`src/rtl/stopwatch_ctrl.sv`:
```
// Stopwatch control sequencer: debounced start/clear/lap events, 4-state FSM, counter enable/clear,
// display freeze and gated tick. Optional lap feature compiled in with LAP_EN.
module stopwatch_ctrl #(
    parameter int DEBOUNCE_CYCLES = 20000,
    parameter int TICK_DIV        = 1000000
) (
    input  logic       CLK,
    input  logic       RST,
    input  logic       BTN_START,
    input  logic       BTN_CLEAR,
    input  logic       BTN_LAP,
    output logic       run_en,
    output logic       tick,
    output logic       cnt_clr,
    output logic       lap_hold,
    output logic [1:0] state
);
    typedef enum logic [1:0] {
        ST_IDLE  = 2'b00,
        ST_RUN   = 2'b01,
        ST_PAUSE = 2'b10,
        ST_LAP   = 2'b11
    } state_t;

`ifdef LAP_EN
    localparam int NB = 3;
`else
    localparam int NB = 2;
`endif
    localparam int CW = $clog2(DEBOUNCE_CYCLES);
    localparam int PW = $clog2(TICK_DIV);
    localparam logic [CW-1:0] DB_LAST  = CW'(DEBOUNCE_CYCLES - 1);
    localparam logic [PW-1:0] PRE_LAST = PW'(TICK_DIV - 1);

    logic [NB-1:0] btn_raw_s;
    logic [NB-1:0] sync1_q, sync2_q, lvl_q, lvl_prev_q, press_q;
    logic [CW-1:0] db_cnt_q [NB];
    logic [PW-1:0] pre_q;
    state_t        state_q, state_d;
    logic          clr_d, start_ev_s, clear_ev_s, lap_ev_s, running_s, lap_d;

`ifdef LAP_EN
    assign btn_raw_s = {BTN_LAP, BTN_CLEAR, BTN_START};
    assign lap_ev_s  = press_q[2];
`else
    logic unused_lap_s;
    assign unused_lap_s = BTN_LAP;
    assign btn_raw_s    = {BTN_CLEAR, BTN_START};
    assign lap_ev_s     = 1'b0;
`endif
    assign start_ev_s = press_q[0];
    assign clear_ev_s = press_q[1];
    assign running_s  = (state_q == ST_RUN) || (state_q == ST_LAP);
    assign state      = state_q;

    // Button front end: synchronizer, stability counter, accepted level and rising-edge event.
    always_ff @(posedge CLK) begin
        if (RST) begin
            sync1_q    <= {NB{1'b0}};
            sync2_q    <= {NB{1'b0}};
            lvl_q      <= {NB{1'b0}};
            lvl_prev_q <= {NB{1'b0}};
            press_q    <= {NB{1'b0}};
            for (int i = 0; i < NB; i++) begin
                db_cnt_q[i] <= {CW{1'b0}};
            end
        end else begin
            sync1_q    <= btn_raw_s;
            sync2_q    <= sync1_q;
            lvl_prev_q <= lvl_q;
            press_q    <= lvl_q & ~lvl_prev_q;
            for (int i = 0; i < NB; i++) begin
                if (sync2_q[i] == lvl_q[i]) begin
                    db_cnt_q[i] <= {CW{1'b0}};
                end else if (db_cnt_q[i] == DB_LAST) begin
                    lvl_q[i]    <= sync2_q[i];
                    db_cnt_q[i] <= {CW{1'b0}};
                end else begin
                    db_cnt_q[i] <= db_cnt_q[i] + CW'(1);
                end
            end
        end
    end

    // Next-state decode; each event is honoured only where it is legal, clear > start > lap.
    always_comb begin
        state_d = state_q;
        clr_d   = 1'b0;
        case (state_q)
            ST_IDLE: begin
                if (clear_ev_s) begin
                    clr_d = 1'b1;
                end else if (start_ev_s) begin
                    state_d = ST_RUN;
                end else begin
                    state_d = ST_IDLE;
                end
            end
            ST_RUN: begin
                if (start_ev_s) begin
                    state_d = ST_PAUSE;
                end else if (lap_ev_s) begin
                    state_d = ST_LAP;
                end else begin
                    state_d = ST_RUN;
                end
            end
            ST_LAP: begin
                if (start_ev_s) begin
                    state_d = ST_PAUSE;
                end else if (lap_ev_s) begin
                    state_d = ST_RUN;
                end else begin
                    state_d = ST_LAP;
                end
            end
            ST_PAUSE: begin
                if (clear_ev_s) begin
                    state_d = ST_IDLE;
                    clr_d   = 1'b1;
                end else if (start_ev_s) begin
                    state_d = ST_RUN;
                end else begin
                    state_d = ST_PAUSE;
                end
            end
            default: begin
                state_d = ST_IDLE;
            end
        endcase
    end

`ifdef LAP_EN
    assign lap_d = (state_d == ST_LAP);
`else
    assign lap_d = 1'b0;
`endif

    // State, outputs decoded from the next state, and the phase-preserving tick prescaler.
    always_ff @(posedge CLK) begin
        if (RST) begin
            state_q  <= ST_IDLE;
            run_en   <= 1'b0;
            lap_hold <= 1'b0;
            cnt_clr  <= 1'b0;
            tick     <= 1'b0;
            pre_q    <= {PW{1'b0}};
        end else begin
            state_q  <= state_d;
            run_en   <= (state_d == ST_RUN) || (state_d == ST_LAP);
            lap_hold <= lap_d;
            cnt_clr  <= clr_d;
            tick     <= running_s && (pre_q == PRE_LAST);
            if ((state_d == ST_IDLE) || clr_d) begin
                pre_q <= {PW{1'b0}};
            end else if (running_s) begin
                pre_q <= (pre_q == PRE_LAST) ? {PW{1'b0}} : pre_q + PW'(1);
            end else begin
                pre_q <= pre_q;
            end
        end
    end
endmodule

```
`config.mk`:
```
export PLATFORM = asap7
export DESIGN_NAME = stopwatch_ctrl
export DESIGN_NICKNAME = d
export VERILOG_FILES = /design/src/rtl/stopwatch_ctrl.sv
export SDC_FILE = /design/constraint.sdc
export NUM_CORES = 1
export LEC_CHECK = 0
export BUFFER_PORTS_ARGS = -buffer_cell BUFx2_ASAP7_75t_R
export CAP_MARGIN = 10
export CORE_MARGIN = 2
export CORE_UTILIZATION = 55
export CORNER = TC
export DETAILED_ROUTE_END_ITERATION = 6
export PLACE_DENSITY = 0.8
export SLEW_MARGIN = 20
export SYNTH_ARGS = -nofsm -noshare
export SYNTH_HDL_FRONTEND = slang
export SYNTH_SLANG_ARGS = --single-unit
```
`constraint.sdc`:
```
# times in ps, capacitances in fF
create_clock -name CLK -period 315 [get_ports CLK]
set_input_delay 15.75 -clock CLK [delete_from_list [all_inputs] [get_ports CLK]]
set_output_delay 15.75 -clock CLK [all_outputs]
set_load 1 [all_outputs]
```
* Word level (Yosys, flattened, before mapping)
Memories as Yosys holds them, arrays and structs flattened.
Index checks and enable logic that the tools add are counted.
** Word-level totals
- Register bits after elaboration :: 35
- Memory bits (writable) :: 30
- Input bits :: 5
- Output and inout port bits :: 6
- Logic and storage cells :: 85
- Memories kept :: 1
** Operators by class
- Add/subtract/negate cells :: 3
- Equal/unequal tests :: 10
- Muxes and demuxes :: 40
- Bitwise logic cells :: 10
- Reductions and logical operators :: 10
** Memory list
- db_cnt_q :: words 2, width 15, rd ports 2, clocked after Yosys merged registers in 0, wr ports 2, line 37 : logic [CW-1:0] db_cnt_q [NB];
** Operators by type and width (count)
- 15-bit two-way mux :: 6
- 15-bit by 1-bit adder with 15-bit output (second input constant) :: 2
- 15-bit == test (second input constant) :: 2
- 1-bit two-way mux :: 28
- 20-bit by 1-bit adder with 20-bit output (second input constant) :: 1
- 20-bit == test (second input constant) :: 1
- 20-bit two-way mux :: 1
- 2-bit two-way mux :: 4
- 2-bit one-hot mux with 4 select lines :: 1
- 2-bit == test (second input constant) :: 3
- 1-bit OR :: 6
- 2-bit by 1-bit == test with 1-bit output (second input constant) :: 2
- 2-bit logical NOT :: 2
- 2-bit AND reduction :: 2
- 2-bit OR reduction :: 2
- 1-bit logical OR :: 3
- 2-bit AND :: 1
- 1-bit == test :: 2
- 1-bit inverter :: 2
- 2-bit inverter :: 1
- 1-bit logical AND :: 1

* Depth between registers and ports, before layout
Gate-level depths: netlist of run 1.
An unclocked memory read counts as a cell.
- Word-level depth :: 8
- Gate-level depth with buffers :: 6
- Mapped depth without buffers :: 5

* Worst setup path before layout of run 1
OpenSTA, ideal clock, no wires.
- Path type :: register to register
- Start :: memory db_cnt_q[1][0] (netlist bit)
- End :: memory db_cnt_q[1][14] (netlist bit)
- Library setup time :: 14.9 ps
- Arrival time :: 296.5 ps
- Data required time :: 300.1 ps
- Slack :: 3.6 ps
- Stages on the path, launching flop included :: 7
- Path buffers :: 1
- Period minus slack after synthesis :: 311.4 ps
- Cell sequence :: DFFHQNx1 > OR5x1 > OR4x1 > BUFx6f > OR5x1 > XOR2x2 > AND2x4
** RTL lines (line)
- start: declaration :: 37

==> metrics.md, run 1 <==
| Metric | Value |
|---|---|
| P_leak | 39.9 nW |
| Worst Path Arrival | between 300 and 400 ps |
| Starting density of the core | 57.4% |
| Post-Synthesis Cells | approximately 270 |
| Nets | 314 |
| Tmin final | 306 ps |
| Type of origin of the critical path | flop |
| Crit path launch | db_cnt_q[1][3] |
| Worst slew pin tran | 101 ps |
| Die area | 153 µm² |
| Largest net degree at the start of global routing | 15 |
| Async SR Flop Fraction | 0% |
| Area of the core | 66.9 µm² |
| CTS tree | built |
| # rows | 30 |
| Most common cell in the netlist | DFFHQNx1 |
| Antenna diodes | 0 |
| DRT Pass-1 Iters | 4 |
| Port Buf Inserts | 8 |
| Yosys top cell area share | between 40% and 50% |
| Min-Delay Path Class | in -> reg |
| Crit-path max FO | 8 |
| Sequential area share after synthesis | approximately 49% |
| Ys flop type | DFFHQNx1 |
| Max VDD drop | 2.64 mV |
| Worst Clk Skew | 5.50 ps |
| Power density cells | 9270 mW/mm² |
| Power, Total | 403 µW |
| Final period utilization | 97.0% |
| Die width | 12.4 µm |
| First-pass GRT wire length | 928 µm |
| Vias/cell | 6.29 |
| Slew HR | 68.4% |
| Global route overflow | 0 |
| RSZ-0062 raised after global routing | false |
| Post-layout util | 65.0% |
| HPWL Detailed | 372 µm |
| Yosys cell types | 27 |
| Post-synth top cells | 64 x DFFHQNx1, 40 x AND3x1, 31 x NAND2x1 |
| Crit Path Class | reg -> reg |
| Vias in the first global route | 2,271 |
| Routed Antenna Nets | 0 |
| Critical Path RT | 364 ps |
| Cts bufs inserted | 9 |
| TNS Setup | 0 ps |
| Total Wirelength | 526 µm |
| Final Hold Fails | 0 |
| Clock sink count | 64 |
| Syn Nets | approximately 280 |
| H-tree levels | 3 |
| RR Startpoint | db_cnt_q[1][3] |
| GRT Resource Usage Total | 4.57% |
| Share of cells above drive strength 1 | between 20% and 30% |
| Status | completed |
| IO Count | 11 |
| Worst-case clock buffer depth | 2 |
| Max_cap viols | 0 |
| Wirelength per Cell | roughly 1.4 µm |
| Slew Limit Fails | 0 |
| Worst skew pair latency | 61 ps |
| Area contributors post-synth | DFFHQNx1 49%, AND3x1 9.1%, NAND2x1 7.1% |
| Syn avg cell area | 0.140 µm² |
| Cell taking the most area after synthesis | DFFHQNx1 |
| Die height | 12.4 µm |
| Reg clk slew, reported paths | ~32 ps |
| Clock Root Buffer | BUFx2 |
| Min-delay src | RST |
| Final GP Congestion | 0.527 |
| Drt drc | 0 |
| DR iter-0 viols | 64 |
| P&R area growth vs syn | 13.3% |
| Cell area after synthesis | ~38 µm² |
| Syn. warnings | 1 |
| Seq cells post-synth | 64 |
| DR vias | about 2,400 |
| CP Capture Type | flop |
| F_max | 3270 MHz |
| Setup violations, final | 0 |
[layout by cell type, fill, tap and decap left out, types with 2 or more instances in the layout]
master	count
OAI21x1	10
AND3x1	40
OR5x1	5
OR3x1	20
NOR2x1	7
AND4x1	6
OA211x2	2
OR2x2	11
AND2x2	15
BUFx10	2
BUFx3	15
XNOR2x2	4
DFFHQNx1	64
NAND2x1	31
BUFx2	28
OR4x1	11
XOR2x2	8
BUFx4f	2
INVx1	18
AOI21x1	4
[registers in the layout, summed over array words and instances (netlist names)]
register,count
lvl_q,2
db_cnt_q,30
cnt_clr,1
tick,1
sync1_q,2
lvl_prev_q,2
sync2_q,2
pre_q,20
state,2
press_q,2
[metal layers]
| metal | routed length [µm] | track usage (%) |
|---|---|---|
| M3 | 254 | 8.98 |
| M5 | 12 | 1.94 |
| M2 | 221 | 9.82 |
| M7 | 0 | 0 |
| M4 | 39 | 1.58 |
| M6 | 0 | 0 |
[through the flow]
stage	cell area, µm²	worst slack (ps)	cells	hold slack (ps)
floorplan	38.4	3.60	274	21.8
global placement	41.3	16.3	349	38.3
detailed placement	41.3	13.0	349	38.5
CTS	43.3	6.12	372	0.215
global route	43.5	3.27	374	13.6
finish	43.5	9.47	374	17.7
[final timing paths]
check | cells past startpoint | slack, ps | to
setup reg to reg | 5 | 9 | db_cnt_q[1][14]
hold reg to reg | 1 | 44 | sync2_q[0]
setup / recovery | 5 | 9 | db_cnt_q[1][14]
hold / removal | 5 | 18 | db_cnt_q[0][4]
[layout make-up]
class | count | area [µm²]
Tie cell | 1 | 0.0437
Tap cell | 60 | 1.75
Sequential cell | 64 | 18.7
Fill cell | 353 | 23.4
Inverter | 18 | 0.787
Clock inverter | 1 | 0.0729
Multi-Input combinational cell | 183 | 18.2
Timing Repair Buffer | 32 | 2.55
Clock buffer | 15 | 1.44
[timing repair]
item | 4_1_cts | 5_1_grt
hold endpoints to repair | 9 | 2
hold buffers | 7 | 2
endpoints found under the setup margin | 0 | 1
resized for setup | 0 | 1
setup buffers | 0 | 0
[kinds of logic after synthesis]
kind of cell,after synthesis,synth area share [%]
XOR/XNOR,13,5.47
buffers and inverters,26,3.95
AO/OA/AOI/OAI,19,5.92
other,1,0.114
AND/OR/NAND/NOR,151,35.9
flip-flops,64,48.6
[report_power, final]
group | internal [mW] | total (mW) | leakage, nW | switching, mW
Combinational | 0.00373 | 0.00736 | 24.2 | 0.00361
Clock | 0.0738 | 0.156 | 1.71 | 0.0825
Sequential | 0.239 | 0.240 | 14.0 | 0.000498
Total | 0.317 | 0.403 | 39.9 | 0.0866
[worst max-delay path, cell delays in order, from the launching register on]
cell and delay, ps:
DFFHQNx1 63, OR5x1 55, OR4x2 61, OR5x1 57
XOR2x2 38, AND2x4 18
No activity file was read; power rests on OpenSTA's default activity.
==> inputs of run 2 (changes only) <==
- ABC_AREA: unset -> 1
- CAP_MARGIN: 10 -> 20
- CORE_UTILIZATION: 55 -> 56
- PLACE_DENSITY: 0.8 -> 0.81
==> run 2 against run 1 <==
- wire length is 21% higher
- total power increased by 3.7%
- utilization down 1.1 points
- first-iteration DRC count is 42% lower
- clock skew rose by 0.56 ps
- via count rose by 17%
- clock power rose by 9%
- final cell count up 25%
- flip-flop and latch count is the same
- worst hold slack got worse by 6.8 ps
- global-route usage up 0.14 points
- sequential power about the same
==> metrics.md, run 2 <==
| Metric | Value |
|---|---|
| Final period utilization | 89.9% |
| Yosys top cell area share | roughly two fifths |
| Post-Synthesis Cells | ~370 |
| Final GP Congestion | 0.548 |
| Syn avg cell area | 0.128 µm² |
| Syn. warnings | 1 |
| Seq cells post-synth | 64 |
| CTS tree | built |
| Worst skew pair latency | 64 ps |
| Most common cell in the netlist | NOR2x1 |
| Tmin final | 283 ps |
| Status | completed |
| DR vias | between 2,000 and 3,000 |
| P_leak | ~42 nW |
| IO Count | 11 |
| Die area | 174 µm² |
| Hold_ws | 11.0 ps |
| Most common cell after layout, fill and taps aside | NOR2x1 |
| Reg clk slew, reported paths | 36 ps |
| Worst Hold Depth | 5 |
| Wirelength per Cell | 1.36 µm |
| Die height | 13.2 µm |
| Max reg flops | 30 |
| Final Hold Fails | 0 |
| RSZ-0062 raised after global routing | false |
| CP cell instances | NOR2x1 -> NAND2x1 -> NOR2x1 -> AND2x2 -> AOI21x1 -> BUFx3 -> INVx1 -> AOI21x1 |
| Filler instances | 407 |
| # rows | 33 |
| Top Registers | db_cnt_q: 30 flops, pre_q: 20 flops |
| Fin cells | 466 |
| Port Buf Inserts | 8 |
| Nets | 400 |
| CP Capture Type | flop |
| Area of the core | between 80 and 90 µm² |
| First-pass GRT wire length | ~1.1 mm |
| Area contributors post-synth | DFFHQNx1 40%, NOR2x1 13%, NAND2x1 10% |
| Sequential area share after synthesis | between 30% and 40% |
| Cts repair resizes | 0 |
| Yosys cell types | 29 |
| Worst-case clock buffer depth | 2 |
| Min-delay src | RST |
| Max VDD drop | 2.85 mV |
| Routed Antenna Nets | 0 |
| HPWL Detailed | 476 µm |
| Cell taking the most area after synthesis | DFFHQNx1 |
| Min-Delay Path Class | in -> reg |
| GRT Resource Usage Total | about 4.7% |
| Slew HR | a little over 70% |
| Setup violations, final | 0 |
| Biggest register | db_cnt_q |
| Share of cells above drive strength 1 | 21.5% |
| Vias in the first global route | 2,695 |
| Worst path slowest cell | DFFHQNx1 |
| Most frequent cells in the layout | 72 x NOR2x1, 64 x DFFHQNx1, 54 x NAND2x1 |
| F_max | ~3500 MHz |
| Starting density of the core | 58.3% |
| Critical path buffers and inverters | 2 |
| Global route overflow | 0 |
| Max_cap viols | 0 |
| Power density cells | 8100 mW/mm² |
| RR Startpoint | db_cnt_q[0][0] |
| Crit-path max FO | 13 |
| Number of cells on the critical path | 8 |
| Worst Path Arrival | between 300 and 400 ps |
| Worst Clk Skew | 6.07 ps |
| Inst Count DP | 441 |
| Die width | approximately 13 µm |
| Total Wirelength | 634 µm |
| Slew Limit Fails | 0 |
| Syn Nets | around 370 |
| DR iter-0 viols | 37 |
| Async SR Flop Fraction | 0% |
| Cts bufs inserted | 9 |
| Largest net degree at the start of global routing | 14 |
| Top delay family on crit path | simple AND/OR/NAND/NOR gates |
| Clock Root Buffer | BUFx2 |
| Antenna diodes | 0 |
| Vias/cell | 5.93 |
| Ys flop type | DFFHQNx1 |
| DRT Pass-1 Iters | 3 |
| Cell area after synthesis | between 40 and 50 µm² |
| CP max stage delay | 68 ps |
| Clock sink count | 64 |
| H-tree levels | 3 |
| TNS Setup | 0 ps |
| Type of origin of the critical path | flop |
| Critical Path RT | around 360 ps |
| Crit path launch | db_cnt_q[0][0] |
| R2r worst-path depth | 8 |
| Worst slew pin tran | 90.4 ps |
| P&R area growth vs syn | 9.62% |
| Post-synth top cells | 72 x NOR2x1, 64 x DFFHQNx1, 54 x NAND2x1 |
| Crit Path Class | reg -> reg |
| Drt drc | 0 |
run 2: cell types whose count changed in the layout (fill, tap and decap cells not counted), moves of 6 or more:
cell and delta:
NAND2x1 +23, NAND3x1 +11, AOI21x1 +6, AND3x1 -13, INVx1 +23, NOR3x1 +9, BUFx3 -10, OR2x2 -10
OR3x1 -17, AO21x1 +7, NOR2x1 +65, OA21x2 +8, OR4x1 -11, AND2x2 +8
run 2: worst paths after layout:
kind / to / slack (ps)
worst min-delay path: db_cnt_q[0][4] / 11
worst min register to register: sync2_q[0] / 44
worst max-delay path: db_cnt_q[0][14] / 32
worst max register to register: db_cnt_q[0][14] / 32
run 2: final cells by class:
class                           count  area (µm²)  area share, %
Clock buffer                       13        1.40           2.71
Clock inverter                      3       0.248          0.480
Inverter                           44        2.06           3.98
Multi-Input combinational cell    253        25.7           49.7
Sequential cell                    64        18.7           36.1
Tap cell                           66        1.92           3.72
Tie cell                            1      0.0437         0.0847
Timing Repair Buffer               22        1.68           3.24
run 2: power by group:
group	total [mW]	switching [mW]	leakage, nW	internal (mW)
Sequential	0.240	0.000634	14.0	0.239
Combinational	0.00866	0.00464	26.5	0.00399
Clock	0.170	0.0910	1.95	0.0790
Total	0.418	0.0962	42.5	0.322
run 2: metal layers:
layer  up-vias  wire, µm  global-route usage, %  part of all wire [%]
M1        1206         -                      -                     -
M2        1457       268                   10.1                    42
M3          80       315                   9.56                    50
M4          19        38                   1.96                   6.0
M5           0        12                   1.27                   1.9
M6           0         0                      0                     0
M7           -         0                      0                     0
run 2: repair_timing:
item,CTS,global route
hold buffers,9,0
hold endpoints to repair,13,0
setup buffers,0,0
run 2: through the flow:
stage          worst slack, ps  area (µm²)  power, mW  utilization (%)
6_report                  31.9        51.7      0.418             63.9
3_3_place_gp              39.6        49.4      0.257             61.1
2_1_floorplan             53.2        47.1      0.257                -
3_5_place_dp              37.8        49.4      0.257             61.1
4_1_cts                   31.8        51.7      0.420             63.9
5_1_grt                   15.2        51.7      0.429             63.9
run 2: kinds of logic after synthesis:
kind of cell	share of synthesized area [%]
and+or+nand+nor	41.4
DFF	39.6
buffers and inverters	5.88
AOI/OAI and AO/OA	9.59
xor gates and xnor gates	3.40
other	0.0928
run 2: worst min-delay path, delay by kind of cell:
kind            cells  cell delay [ps]
compound gates      1                8
buf+inv             3               51
simple gates        1               19
